File: config.mk
export PLATFORM = ihp-sg13g2
export DESIGN_NAME = bitserial_alu_seq
export DESIGN_NICKNAME = d
export VERILOG_FILES = /design/src/rtl/bitserial_alu_seq.sv
export SDC_FILE = /design/constraint.sdc
export NUM_CORES = 1
export LEC_CHECK = 0
export BUFFER_PORTS_ARGS = -buffer_cell sg13g2_buf_4
export CORE_MARGIN = 24
export CORE_UTILIZATION = 56
export CTS_BUF_LIST = sg13g2_buf_8
export DETAILED_ROUTE_END_ITERATION = 16
export GPL_ROUTABILITY_DRIVEN = 0
export HOLD_SLACK_MARGIN = 0.1
export PLACE_DENSITY = 0.83
export SLEW_MARGIN = 20
export SYNTH_ARGS = -nofsm -noshare
export SYNTH_HDL_FRONTEND = slang
export SYNTH_SLANG_ARGS = --single-unit
File: constraint.sdc
create_clock -name clk -period 1.6 [get_ports clk]
set_clock_uncertainty 0.05 [all_clocks]
set_input_delay 0.4 -clock clk [delete_from_list [all_inputs] [get_ports clk]]
set_output_delay 0.4 -clock clk [all_outputs]
set_load 0.005 [all_outputs]
File: src/rtl/bitserial_alu_seq.sv
// ---------------------------------------------------------------------------
// bitserial_alu_seq
//
// Word-level sequencer for a 1-bit bit-serial ALU slice. It accepts a
// parallel request (opcode, a, b) and shifts the operands out LSB-first on
// alu_x/alu_y together with the per-operation control lines. It then
// reassembles the returning alu_sum stream into a WIDTH-bit result and
// captures the final carry/overflow from the slice.
//
// Ports
//   clk, rst_n          clock, asynchronous active-low reset
//   start, opcode, a, b request strobe (sampled in IDLE only) and operands
//   busy                high from the accepted start until done
//   done                one-cycle pulse; result/carry/overflow valid from here
//   err                 one-cycle pulse for a start with reserved opcode 3'b111
//   result, carry,      assembled Sum word and final Carry_out/Overflow
//   overflow            (carry/overflow are 0 for logic operations)
//   alu_*  (outputs)    slice drive pins: operand bits, carry-in, end marker,
//                       operand complements and operation selects
//   alu_sum, alu_carry_out, alu_overflow  slice result pins, ALU_LAT stages
//                       behind the drive pins
// ---------------------------------------------------------------------------
module bitserial_alu_seq #(
  parameter int WIDTH   = 8,
  parameter int ALU_LAT = 5
) (
  input  logic             clk,
  input  logic             rst_n,
  input  logic             start,
  input  logic [2:0]       opcode,
  input  logic [WIDTH-1:0] a,
  input  logic [WIDTH-1:0] b,
  output logic             busy,
  output logic             done,
  output logic             err,
  output logic [WIDTH-1:0] result,
  output logic             carry,
  output logic             overflow,
  output logic             alu_x,
  output logic             alu_y,
  output logic             alu_carry_in,
  output logic             alu_end,
  output logic             alu_cmpl_x,
  output logic             alu_cmpl_y,
  output logic             alu_op_xor,
  output logic             alu_op_and,
  output logic             alu_op_arith,
  input  logic             alu_sum,
  input  logic             alu_carry_out,
  input  logic             alu_overflow
);

  localparam int CNT_W = $clog2(WIDTH + 1);

  typedef enum logic [1:0] {IDLE, ISSUE, DRAIN, DONE} state_t;

  // Control-line bundle for one operation; cin is the bit-0 carry-in.
  typedef struct packed {
    logic arith;
    logic op_xor;
    logic op_and;
    logic cmpl_x;
    logic cmpl_y;
    logic cin;
  } ctrl_t;

  function automatic ctrl_t decode(input logic [2:0] op);
    ctrl_t c;
    c = '0;
    case (op)
      3'b000: c.arith = 1'b1;                                          // ADD
      3'b001: begin c.arith = 1'b1; c.cmpl_y = 1'b1; c.cin = 1'b1; end // a-b
      3'b010: begin c.arith = 1'b1; c.cmpl_x = 1'b1; c.cin = 1'b1; end // b-a
      3'b011: c.op_xor = 1'b1;                                         // XOR
      3'b100: c.op_and = 1'b1;                                         // AND
      3'b101: begin c.op_xor = 1'b1; c.cmpl_y = 1'b1; end              // XNOR
      3'b110: begin c.op_and = 1'b1; c.cmpl_y = 1'b1; end              // ANDN
      default: c = '0;
    endcase
    return c;
  endfunction

  state_t             state;
  ctrl_t              start_ctrl;
  logic [WIDTH-1:0]   sh_x;
  logic [WIDTH-1:0]   sh_y;
  logic [CNT_W-1:0]   bit_cnt;      // index of the next bit to present
  logic               is_arith;
  logic [ALU_LAT-1:0] tag_valid;    // tag pipe, aligned with the slice latency
  logic [ALU_LAT-1:0] tag_last;
  logic               tag_out_valid;
  logic               tag_out_last;

  assign start_ctrl    = decode(opcode);
  assign tag_out_valid = tag_valid[ALU_LAT-1];
  assign tag_out_last  = tag_last[ALU_LAT-1];

  // NOTE: every register here, including the operand shifters and the tag
  // pipe, is cleared by reset; a stale tag would otherwise capture in-flight
  // slice bits of an aborted operation into the next result.
  always_ff @(posedge clk or negedge rst_n) begin
    if (!rst_n) begin
      state        <= IDLE;
      busy         <= 1'b0;
      done         <= 1'b0;
      err          <= 1'b0;
      result       <= '0;
      carry        <= 1'b0;
      overflow     <= 1'b0;
      alu_x        <= 1'b0;
      alu_y        <= 1'b0;
      alu_carry_in <= 1'b0;
      alu_end      <= 1'b0;
      alu_cmpl_x   <= 1'b0;
      alu_cmpl_y   <= 1'b0;
      alu_op_xor   <= 1'b0;
      alu_op_and   <= 1'b0;
      alu_op_arith <= 1'b0;
      sh_x         <= '0;
      sh_y         <= '0;
      bit_cnt      <= '0;
      is_arith     <= 1'b0;
      tag_valid    <= '0;
      tag_last     <= '0;
    end else begin
      // NOTE: non-blocking assignments throughout, so every read below sees
      // the value from before this edge regardless of statement order. The
      // two defaults make done/err single-cycle pulses.
      done <= 1'b0;
      err  <= 1'b0;

      // A tag enters for each cycle a bit sits on the slice pins; it reaches
      // the end of the pipe exactly when that bit's Sum is on alu_sum.
      for (int i = ALU_LAT - 1; i > 0; i--) begin
        tag_valid[i] <= tag_valid[i-1];
        tag_last[i]  <= tag_last[i-1];
      end
      tag_valid[0] <= (state == ISSUE);
      tag_last[0]  <= (state == ISSUE) && alu_end;

      // Sum bits arrive LSB first; shifting in from the MSB side leaves bit
      // i at result[i] after WIDTH captures.
      if (tag_out_valid) begin
        result <= {alu_sum, result[WIDTH-1:1]};
        if (tag_out_last) begin
          carry    <= is_arith & alu_carry_out;
          overflow <= is_arith & alu_overflow;
        end
      end

      case (state)
        IDLE: begin
          if (start) begin
            if (opcode == 3'b111) begin
              err <= 1'b1;
            end else begin
              state        <= ISSUE;
              busy         <= 1'b1;
              is_arith     <= start_ctrl.arith;
              alu_x        <= a[0];
              alu_y        <= b[0];
              sh_x         <= a >> 1;
              sh_y         <= b >> 1;
              alu_carry_in <= start_ctrl.cin;
              alu_end      <= 1'b0;
              alu_cmpl_x   <= start_ctrl.cmpl_x;
              alu_cmpl_y   <= start_ctrl.cmpl_y;
              alu_op_xor   <= start_ctrl.op_xor;
              alu_op_and   <= start_ctrl.op_and;
              alu_op_arith <= start_ctrl.arith;
              bit_cnt      <= CNT_W'(1);
            end
          end
        end
        ISSUE: begin
          if (bit_cnt == CNT_W'(WIDTH)) begin
            state        <= DRAIN;
            alu_x        <= 1'b0;
            alu_y        <= 1'b0;
            alu_carry_in <= 1'b0;
            alu_end      <= 1'b0;
            alu_cmpl_x   <= 1'b0;
            alu_cmpl_y   <= 1'b0;
            alu_op_xor   <= 1'b0;
            alu_op_and   <= 1'b0;
            alu_op_arith <= 1'b0;
          end else begin
            alu_x        <= sh_x[0];
            alu_y        <= sh_y[0];
            sh_x         <= sh_x >> 1;
            sh_y         <= sh_y >> 1;
            alu_carry_in <= 1'b0;
            alu_end      <= (bit_cnt == CNT_W'(WIDTH - 1));
            bit_cnt      <= bit_cnt + CNT_W'(1);
          end
        end
        DRAIN: begin
          if (tag_out_valid && tag_out_last) begin
            state <= DONE;
            done  <= 1'b1;
            busy  <= 1'b0;
          end
        end
        DONE: begin
          // start in this cycle is deliberately not looked at.
          state <= IDLE;
        end
        default: state <= IDLE;
      endcase
    end
  end

endmodule
After elaboration in Yosys (flattened, before gate mapping)
Cells that the tools add are included.

Register bits after elaboration: 55. Bits in latches: 0. Bits in writable memories: 0. Memory bits (read-only): 0. Bits of input ports: 25. Output and inout bits: 22. Word-level logic and storage cells: 124. Memories kept: 0.

$add $sub $neg: 1. Multiply operators: 0. Divide/modulo/power cells: 0. Order comparisons: 0. Equality and inequality tests: 17. Shift operators: 0. Multiplexer cells: 63. Bitwise gates (word level): 3. Reductions and logical operators: 18.

Operators by type and width (number): $mux W8 (6); $mux W1 (36); $pmux W8 S2 (2); $pmux W1 S2 (10); $reduce_and A4 Y1 (4); $eq A3 B3 Y1 const B (4); $mux W4 (3); $mux W2 (4); $ne A2 B2 Y1 const B (4); $pmux W2 S4 (1); $pmux W4 S2 (1); $eq A3 B2 Y1 const B (2); $reduce_and A3 Y1 (2); $reduce_or A2 Y1 (3); $reduce_or A3 Y1 (2); $add A4 B1 Y4 const B (1); $eq A2 B2 Y1 const B (2); $eq A4 B3 Y1 const B (1); $eq A4 B4 Y1 const B (1); $reduce_bool A2 Y1 (2); $eq A3 B1 Y1 const B (1); $logic_not A3 Y1 (1); $and A1 B1 Y1 (2); $eq A2 B1 Y1 const B (1); other kinds (5) (6).

Logic depth before layout (Yosys ltp)
Gate-level depths: netlist of run 1.

Depth after elaboration: 6. Depth in mapped cells: 7. Mapped depth without buffers: 5.

Worst setup path after synthesis of run 1
No wires, ideal clock.

Path type: input port to flip-flop. From: in opcode[0]. To: reg alu_cmpl_y. Setup time: 0.122 ns. Arrival: 1.142 ns. Required time: 1.428 ns. Path slack: 0.287 ns. Stages on the path: 7. Buffers on the path: 3. Path through: buf_8 > nor2b_1 > a221oi_1 > buf_2 > and2_1 > buf_2 > mux2_1.

Cells in the longest elaborated chain, start to end: 6. Elaborated cells between the ends (all ways): 11. Classes of those cells: eq/ne: 5; mux: 4; reduce/logical: 2.

Ends and longest elaborated chain: from (decl) (line 30) `input logic [2:0] opcode,`; $eq A3 B1 Y1 / $eq A3 B3 Y1 (equally long branches) (line 70) `case (op)`; $reduce_or A3 Y1 (no source line); $mux W1 (line 70); $mux W1 (line 154) `if (opcode == 3'b111) begin`; $mux W1 (line 153) `if (start) begin`; $pmux W1 S2 (line 151) `case (state)`; to (signal assigned) (line 167) `alu_cmpl_y <= start_ctrl.cmpl_y;`; to (decl) (line 44) `output logic alu_cmpl_y,`.

Several ways; a longest one is shown, not always the timed one. The select of a mux whose other input is x is not followed. A chain may end at the register's enable or synchronous reset.

Final worst setup path of run 1
From: reg bit_cnt[0]. To: reg sh_x[3].

Cells in the longest elaborated chain, start to end: 3.

Ends and longest elaborated chain: from (decl) (line 87) `logic [CNT_W-1:0] bit_cnt;`; from (signal assigned) (line 194) `bit_cnt <= bit_cnt + CNT_W'(1);`; $eq A4 B4 Y1 (line 176) `if (bit_cnt == CNT_W'(WIDTH)) begin`; $ne A2 B2 Y1 (no source line); $reduce_and A4 Y1 (no source line); to (signal assigned) (line 162) `sh_x <= a >> 1;`; to (signal assigned) (line 190) `sh_x <= sh_x >> 1;`; to (decl) (line 85) `logic [WIDTH-1:0] sh_x;`.

No other way between the ends.

==> results of run 1 <==
-- layout make-up --
type                            count  area [um^2]
Sequential cell                    53         2596
Multi-Input combinational cell    104         1288
Clock buffer                        9        212.3
Fill cell                         278         1774
Timing Repair Buffer               64        802.0
Clock inverter                      3        16.33
Inverter                           16        92.53
-- state kept, by name (all words and copies together) (netlist names), 2 cells and up --
signal / cells
sh_x: 7
result: 8
state: 2
bit_cnt: 4
sh_y: 7
tag_valid: 5
tag_last: 5
-- layout by cell type, fill, tap and decap left out, drive strengths merged, types with 2 or more instances in the layout --
cell type   n
nand4       2
a21oi       4
or2         3
nor3        3
and2        3
inv        19
nand2b      5
o21ai      14
mux2       36
dfrbpq     53
nand3       6
nand2      17
nor2        3
buf        73
-- kinds of logic after synthesis --
logic type,Yosys count,synth area share (%)
buf+inv,24,4.971
xor+xnor,2,0.7102
mux,36,16.29
simple gates,45,9.587
compound gates,21,4.926
flops,53,63.52
-- final timing paths --
check / start / to
worst max-delay path: bit_cnt[0]$_DFFE_PN0P_ / sh_x[3]$_DFFE_PN0P_
worst min-delay path: tag_last[3]$_DFF_PN0_ / tag_last[4]$_DFF_PN0_
worst max register to register: bit_cnt[0]$_DFFE_PN0P_ / sh_x[3]$_DFFE_PN0P_
worst min register to register: tag_last[3]$_DFF_PN0_ / tag_last[4]$_DFF_PN0_
max in group asynchronous: rst_n / result[7]$_DFFE_PN0P_
min in group asynchronous: rst_n / alu_end$_DFFE_PN0P_
-- per-stage QoR --
step	hold WS, ps	util, %	power (mW)
final	142.2	73.84	4.712
after global routing	145.6	73.84	4.945
after CTS	142.1	73.84	4.750
after detailed placement	134.2	70.47	4.008
after global placement	134.4	70.47	3.928
after floorplan	133.6	-	3.548
-- metal layers --
layer / share of wire, % / up-vias / track usage (%) / wire length (um)
Metal3: 41 / 31 / 8.380 / 2977
Metal1: - / 789 / - / -
Metal2: 57 / 675 / 15.54 / 4088
Metal4: 1.7 / 2 / 0 / 121
Metal5: 0.070 / - / 0 / 5
-- power by group through the flow --
stage / Combinational, mW / Sequential (mW) / Clock, mW
floorplan: 0.882 / 2.67 / 0
global placement: 1.22 / 2.71 / 0
detailed placement: 1.27 / 2.74 / 0
CTS: 1.28 / 2.72 / 0.746
global route: 1.39 / 2.76 / 0.796
finish: 1.26 / 2.72 / 0.735
==> implementation parameters, run 1 <==
Parameter                              Value

Outcome
  Status ... finished, final reports clean

Synthesis
  Main synth FF type ... dfrbpq_1
  Synth Net Count ... 206
  Leading post-synthesis cells by cell area ... dfrbpq_1 (64%), mux2_1 (13%), mux2_2 (3.4%), o21ai_1 (3.1%), nand2_1 (2.8%)
  Leading post-synthesis cells by instance count ... dfrbpq_1 (53), mux2_1 (29), nand2_1 (16)
  Syn Area/Cell ... 22.58 um^2
  Proportion of netlist area held by the largest area contributor ... 63.52%
  Number of flip-flops and latches in the synthesized netlist ... 53
  Post-Synthesis Cells ... 181
  Count of cell types in the netlist ... 29
  Cell area after synthesis ... 4088 um^2
  Yosys Warn Count ... 1
  Cell with the most instances after synthesis ... dfrbpq_1
  Sequential cell area fraction in the yosys report ... 63.52%
  Cell taking the most area after synthesis ... dfrbpq_1

Die
  Die Wd ... 133.4 um
  Tapcell Cnt ... 0
  Die height ... 133.4 um
  Die area ... 17810 um^2
  Initial core utilization ... 60.27%
  Area of the core region ... 6782 um^2
  Num rows ... 21
  Top Ports ... 47

Routing
  Antenna violation net count after detailed routing ... 0
  Final routed wire length divided by cell count ... 28.88 um
  Drc violations ... 0
  Total length of routed wires ... 7192 um
  Number of vias after detailed routing ... 1497
  Drt pass-1 iters ... 4
  Number of violations reported at the end of detailed-routing iteration 0 ... 90
  Number of vias per cell after detailed routing ... 6.012

Setup path
  Sort of element at the start of the critical path ... flop
  Library cell contributing the largest single delay on the critical path ... o21ai_1
  Worst reg2reg setup slack ... 240 ps
  Required time of the worst setup path ... 1600 ps
  Setup crit end kind ... flop
  Buffering stage count on the worst path with inverters included ... 1
  Critical path's largest stage delay ... 270 ps
  Number of stages on the worst setup path ... 5
  Cells along the critical path ... or2_1 -> o21ai_1 -> nand2_2 -> buf_1 -> mux2_2
  Classification of the worst setup path ... flop to flop
  Number of cells on the worst reg-to-reg path ... 5
  Critical path's top delay family ... simple AND/OR/NAND/NOR gates
  Critical path arrival ... 1370 ps
  Highest fanout seen on the critical path ... 8

STA
  Setup ws final ... 237.6 ps
  Remaining max-slew budget at the tightest pin ... 86.89%
  Final slew viol count ... 0
  Setup TNS Final ... 0 ps
  Setup repair after global routing missed its margin ... no
  Tcrit/Tclk final ... 85.15%
  Final number of hold-violating endpoints ... 0
  Transition at the pin with the smallest max-transition slack ... 328.7 ps
  Clock period minus final worst setup slack ... 1362 ps
  Final setup vio count ... 0
  Fmax ... 734.0 MHz
  Max-fanout violation count ... 0

Clocking
  Buffer type at the clock tree root ... buf_8
  Hold-fix buffers at CTS ... 0
  Clock tree from TritonCTS ... built
  Max clock buf depth ... 2
  Post-CTS setup repair buffer count ... 0
  Total number of clock tree sinks ... 53
  Clock slew at the register clock pins of the worst setup and hold paths ... 30 ps
  H-Tree Depth ... 3
  Clk Latency, worst-skew pair ... 170 ps
  Post-CTS resize count ... 0
  Inserted Clock Buffers ... 9

Cells and area
  Fraction of final layout cells sized beyond drive strength 1 ... 27.31%
  Final standard cell area without fillers ... 5008 um^2
  Final instance count without filler cells ... 249
  Syn-to-layout area delta ... 22.50%
  Ant. Diodes ... 0
  Fin nets ... 273

Power
  Maximum ir drop on the vdd rail ... 5.502 mV
  Power Internal ... 3.704 mW
  Part of the power in combinational logic ... 26.8%
  Switch share ... 21.40%
  PwrDens ... 940.9 nW/um^2
  Fraction of power consumed by the clock network ... 15.6%
  Total net switching power ... 1.008 mW
  Leakage component of the power ... 151.7 nW
  Sequential share of power ... 57.6%

GRT
  Vias in the first global route ... 1622
  Number of antenna violations at the first check in global routing ... 0
  First-pass GRT wire length ... 11220 um
  Total routing resource utilization after global routing ... 5.770%
  Pin count of the biggest net entering global routing ... 9
  Final global-route overflow total ... 0

Hold path
  Number of cells traversed by the worst hold path ... 0
  Worst min path class ... flop to flop

Placed design
  Cell Count Post-Placement ... 237
  Post-Place Cell Area ... 4779 um^2
  Pre-CTS setup slack ... 68.87 ps
  Detailed Place HPWL ... 5744 um
  PortBufs ... 46

Run
  Maximum Capacitance Violations ... 0
No activity file was read; power rests on OpenSTA's default activity.
==> run 2, diff against run 1 <==
Settings changed: CORE_UTILIZATION 56 to 50, PLACE_DENSITY 0.83 to 0.78.
Clock period 1.6 ns to 1.2 ns, I/O delays scaled along.
==> run 2 against run 1 <==
Via count fell by 1.2%. Largest power group unchanged. Count of clock-buffer cells in the layout did not move. Design area rose by 2.4%. Fmax rose by 22%. Worst hold slack improved by 0.52 ps. Wire length fell by 4.3%. Critical path depth rose by 2. Combinational power rose by 40%. Register-to-register slack got worse by 150 ps.
==> implementation parameters, run 2 (same netlist as run 1, synthesis figures left out) <==
Parameter                              Value

Routing
  Antenna violation net count after detailed routing ... 0 (unchanged)
  Number of vias after detailed routing ... 1479 (was 1497)
  Number of violations reported at the end of detailed-routing iteration 0 ... 108 (was 90)
  Drt pass-1 iters ... 4 (unchanged)
  Drc violations ... 0 (unchanged)
  Total length of routed wires ... 6882 um (was 7192 um)
  Number of vias per cell after detailed routing ... 5.624 (was 6.012)
  Final routed wire length divided by cell count ... 26.17 um (was 28.88 um)

Power
  Part of the power in combinational logic ... 27.9% (was 26.8%)
  Fraction of power consumed by the clock network ... 15.3% (was 15.6%)
  Leakage component of the power ... 209.7 nW (was 151.7 nW)
  PwrDens ... 1236 nW/um^2 (was 940.9 nW/um^2)
  Total net switching power ... 1.318 mW (was 1.008 mW)
  Sequential share of power ... 56.8% (was 57.6%)
  Switch share ... 20.78% (was 21.40%)
  Maximum ir drop on the vdd rail ... 7.584 mV (was 5.502 mV)
  Power Internal ... 5.023 mW (was 3.704 mW)

Die
  Initial core utilization ... 52.10% (was 60.27%)
  Die height ... 138.4 um (was 133.4 um)
  Tapcell Cnt ... 0 (unchanged)
  Die Wd ... 138.4 um (was 133.4 um)
  Num rows ... 23 (was 21)
  Die area ... 19160 um^2 (was 17810 um^2)
  Area of the core region ... 7845 um^2 (was 6782 um^2)
  Top Ports ... 47 (unchanged)

GRT
  Total routing resource utilization after global routing ... 5.069% (was 5.770%)
  Number of antenna violations at the first check in global routing ... 0 (unchanged)
  Final global-route overflow total ... 0 (unchanged)
  First-pass GRT wire length ... 10570 um (was 11220 um)
  Vias in the first global route ... 1580 (was 1622)
  Pin count of the biggest net entering global routing ... 9 (unchanged)

Placed design
  Post-Place Cell Area ... 4864 um^2 (was 4779 um^2)
  Detailed Place HPWL ... 5423 um (was 5744 um)
  PortBufs ... 46 (unchanged)

Cells and area
  Fraction of final layout cells sized beyond drive strength 1 ... 27.76% (was 27.31%)
  Largest registers ranked by flip-flop count ... result x8, sh_x x7, sh_y x7 (unchanged)
  Most frequent cells in the layout ... dfrbpq_1 (53), buf_4 (48), mux2_1 (29) (was dfrbpq_1 (53), buf_4 (46), mux2_1 (29))
  Filler Cell Count ... 375 (was 278)
  Most common library cell in the layout ignoring fill and taps ... dfrbpq_1 (unchanged)
  Final standard cell area without fillers ... 5129 um^2 (was 5008 um^2)
  Syn-to-layout area delta ... 25.48% (was 22.50%)
  Most flops, register ... result (unchanged)
  Ant. Diodes ... 0 (unchanged)
  Number of flip-flops in the largest register ... 8 (unchanged)
  Fin nets ... 287 (was 273)

STA
  Setup TNS Final ... 0 ps (unchanged)
  Tcrit/Tclk final ... 93.11% (was 85.15%)
  Max-fanout violation count ... 0 (unchanged)
  Final slew viol count ... 0 (unchanged)
  Clock period minus final worst setup slack ... 1117 ps (was 1362 ps)
  Fmax ... 895.0 MHz (was 734.0 MHz)
  Remaining max-slew budget at the tightest pin ... 91.21% (was 86.89%)
  Setup repair after global routing missed its margin ... no (unchanged)
  Transition at the pin with the smallest max-transition slack ... 220.5 ps (was 328.7 ps)
  Final number of hold-violating endpoints ... 0 (unchanged)
  Final setup vio count ... 0 (unchanged)

Clocking
  H-Tree Depth ... 3 (unchanged)
  Clock tree from TritonCTS ... built (unchanged)
  Post-CTS resize count ... 0 (unchanged)
  Inserted Clock Buffers ... 9 (unchanged)
  Max clock buf depth ... 2 (unchanged)
  Hold-fix buffers at CTS ... 0 (unchanged)
  Clk Latency, worst-skew pair ... 170 ps (about the same)
  Total number of clock tree sinks ... 53 (unchanged)
  Clock slew at the register clock pins of the worst setup and hold paths ... 30 ps (about the same)
  Buffer type at the clock tree root ... buf_8 (unchanged)

Setup path
  Sort of element at the start of the critical path ... flop (unchanged)
  Highest fanout seen on the critical path ... 8 (unchanged)
  Classification of the worst setup path ... flop to flop (unchanged)
  Setup crit end kind ... flop (unchanged)
  Critical path arrival ... 1120 ps (was 1370 ps)
  Required time of the worst setup path ... 1200 ps (was 1600 ps)

Run
  Maximum Capacitance Violations ... 0 (unchanged)

Outcome
  Status ... finished, final reports clean (unchanged)

Hold path
  Worst min path class ... flop to flop (unchanged)
run 2: final timing paths:
check                                             from  cells after the start  slack [ps]                     end
worst max register to register    state[0]$_DFFE_PN0P_                      7          80     sh_x[3]$_DFFE_PN0P_
worst max-delay path              state[0]$_DFFE_PN0P_                      7          80     sh_x[3]$_DFFE_PN0P_
max in group asynchronous                        rst_n                      3         450          done$_DFF_PN0_
worst min-delay path            tag_valid[2]$_DFF_PN0_                      0         140  tag_valid[3]$_DFF_PN0_
min in group asynchronous                        rst_n                      1         290   tag_last[0]$_DFF_PN0_
worst min register to register  tag_valid[2]$_DFF_PN0_                      0         140  tag_valid[3]$_DFF_PN0_
run 2: metrics by stage:
stage / utilization (%) / total power [mW] / hold slack [ps] / setup WS, ps / std cells
floorplan: - / 4.733 / 133.6 / 5.201 / 181
global placement: 62.00 / 5.329 / 134.2 / 53.87 / 246
detailed placement: 62.00 / 5.381 / 136.6 / 26.22 / 246
CTS: 64.92 / 6.366 / 144.3 / 55.07 / 258
global route: 65.38 / 6.662 / 147.2 / 3.024 / 263
finish: 65.38 / 6.341 / 142.7 / 82.65 / 263
run 2: power groups by stage:
stage | clock network, mW | registers (mW) | logic, mW
after global placement | 0 | 3.61 | 1.72
after CTS | 0.994 | 3.61 | 1.76
after global routing | 1.06 | 3.67 | 1.94
after floorplan | 0 | 3.55 | 1.18
final | 0.973 | 3.60 | 1.77
after detailed placement | 0 | 3.63 | 1.75
run 2: critical path: stages (launching register included):
cell and delay [ps]:
dfrbpq_1 230, nand2b_2 120, inv_4 40, o21ai_1 80
buf_1 100, nand2_2 50, buf_4 130, mux2_2 190
run 2: timing repair:
item,in CTS,in global routing
setup endpoints to repair,0,7
setup buffers,0,5
endpoints found under the hold margin,0,0
run 2: metal layers:
layer   wire, um  track usage [%]  vias to the layer above
Metal1         -                -                      815
Metal2      3753            12.49                      644
Metal3      3063            8.251                       20
Metal4        65                0                        0
Metal5         0                0                        -
run 2: final cells by class:
| class | instances | area [um^2] | share of cell area, % |
|---|---|---|---|
| clock buffers | 9 | 212.3 | 4.139 |
| multi-input cells | 104 | 1288 | 25.11 |
| inverters | 16 | 92.53 | 1.804 |
| flip-flops and latches | 53 | 2596 | 50.62 |
| repair buffers | 78 | 923.5 | 18.00 |
| clock inverters | 3 | 16.33 | 0.3184 |
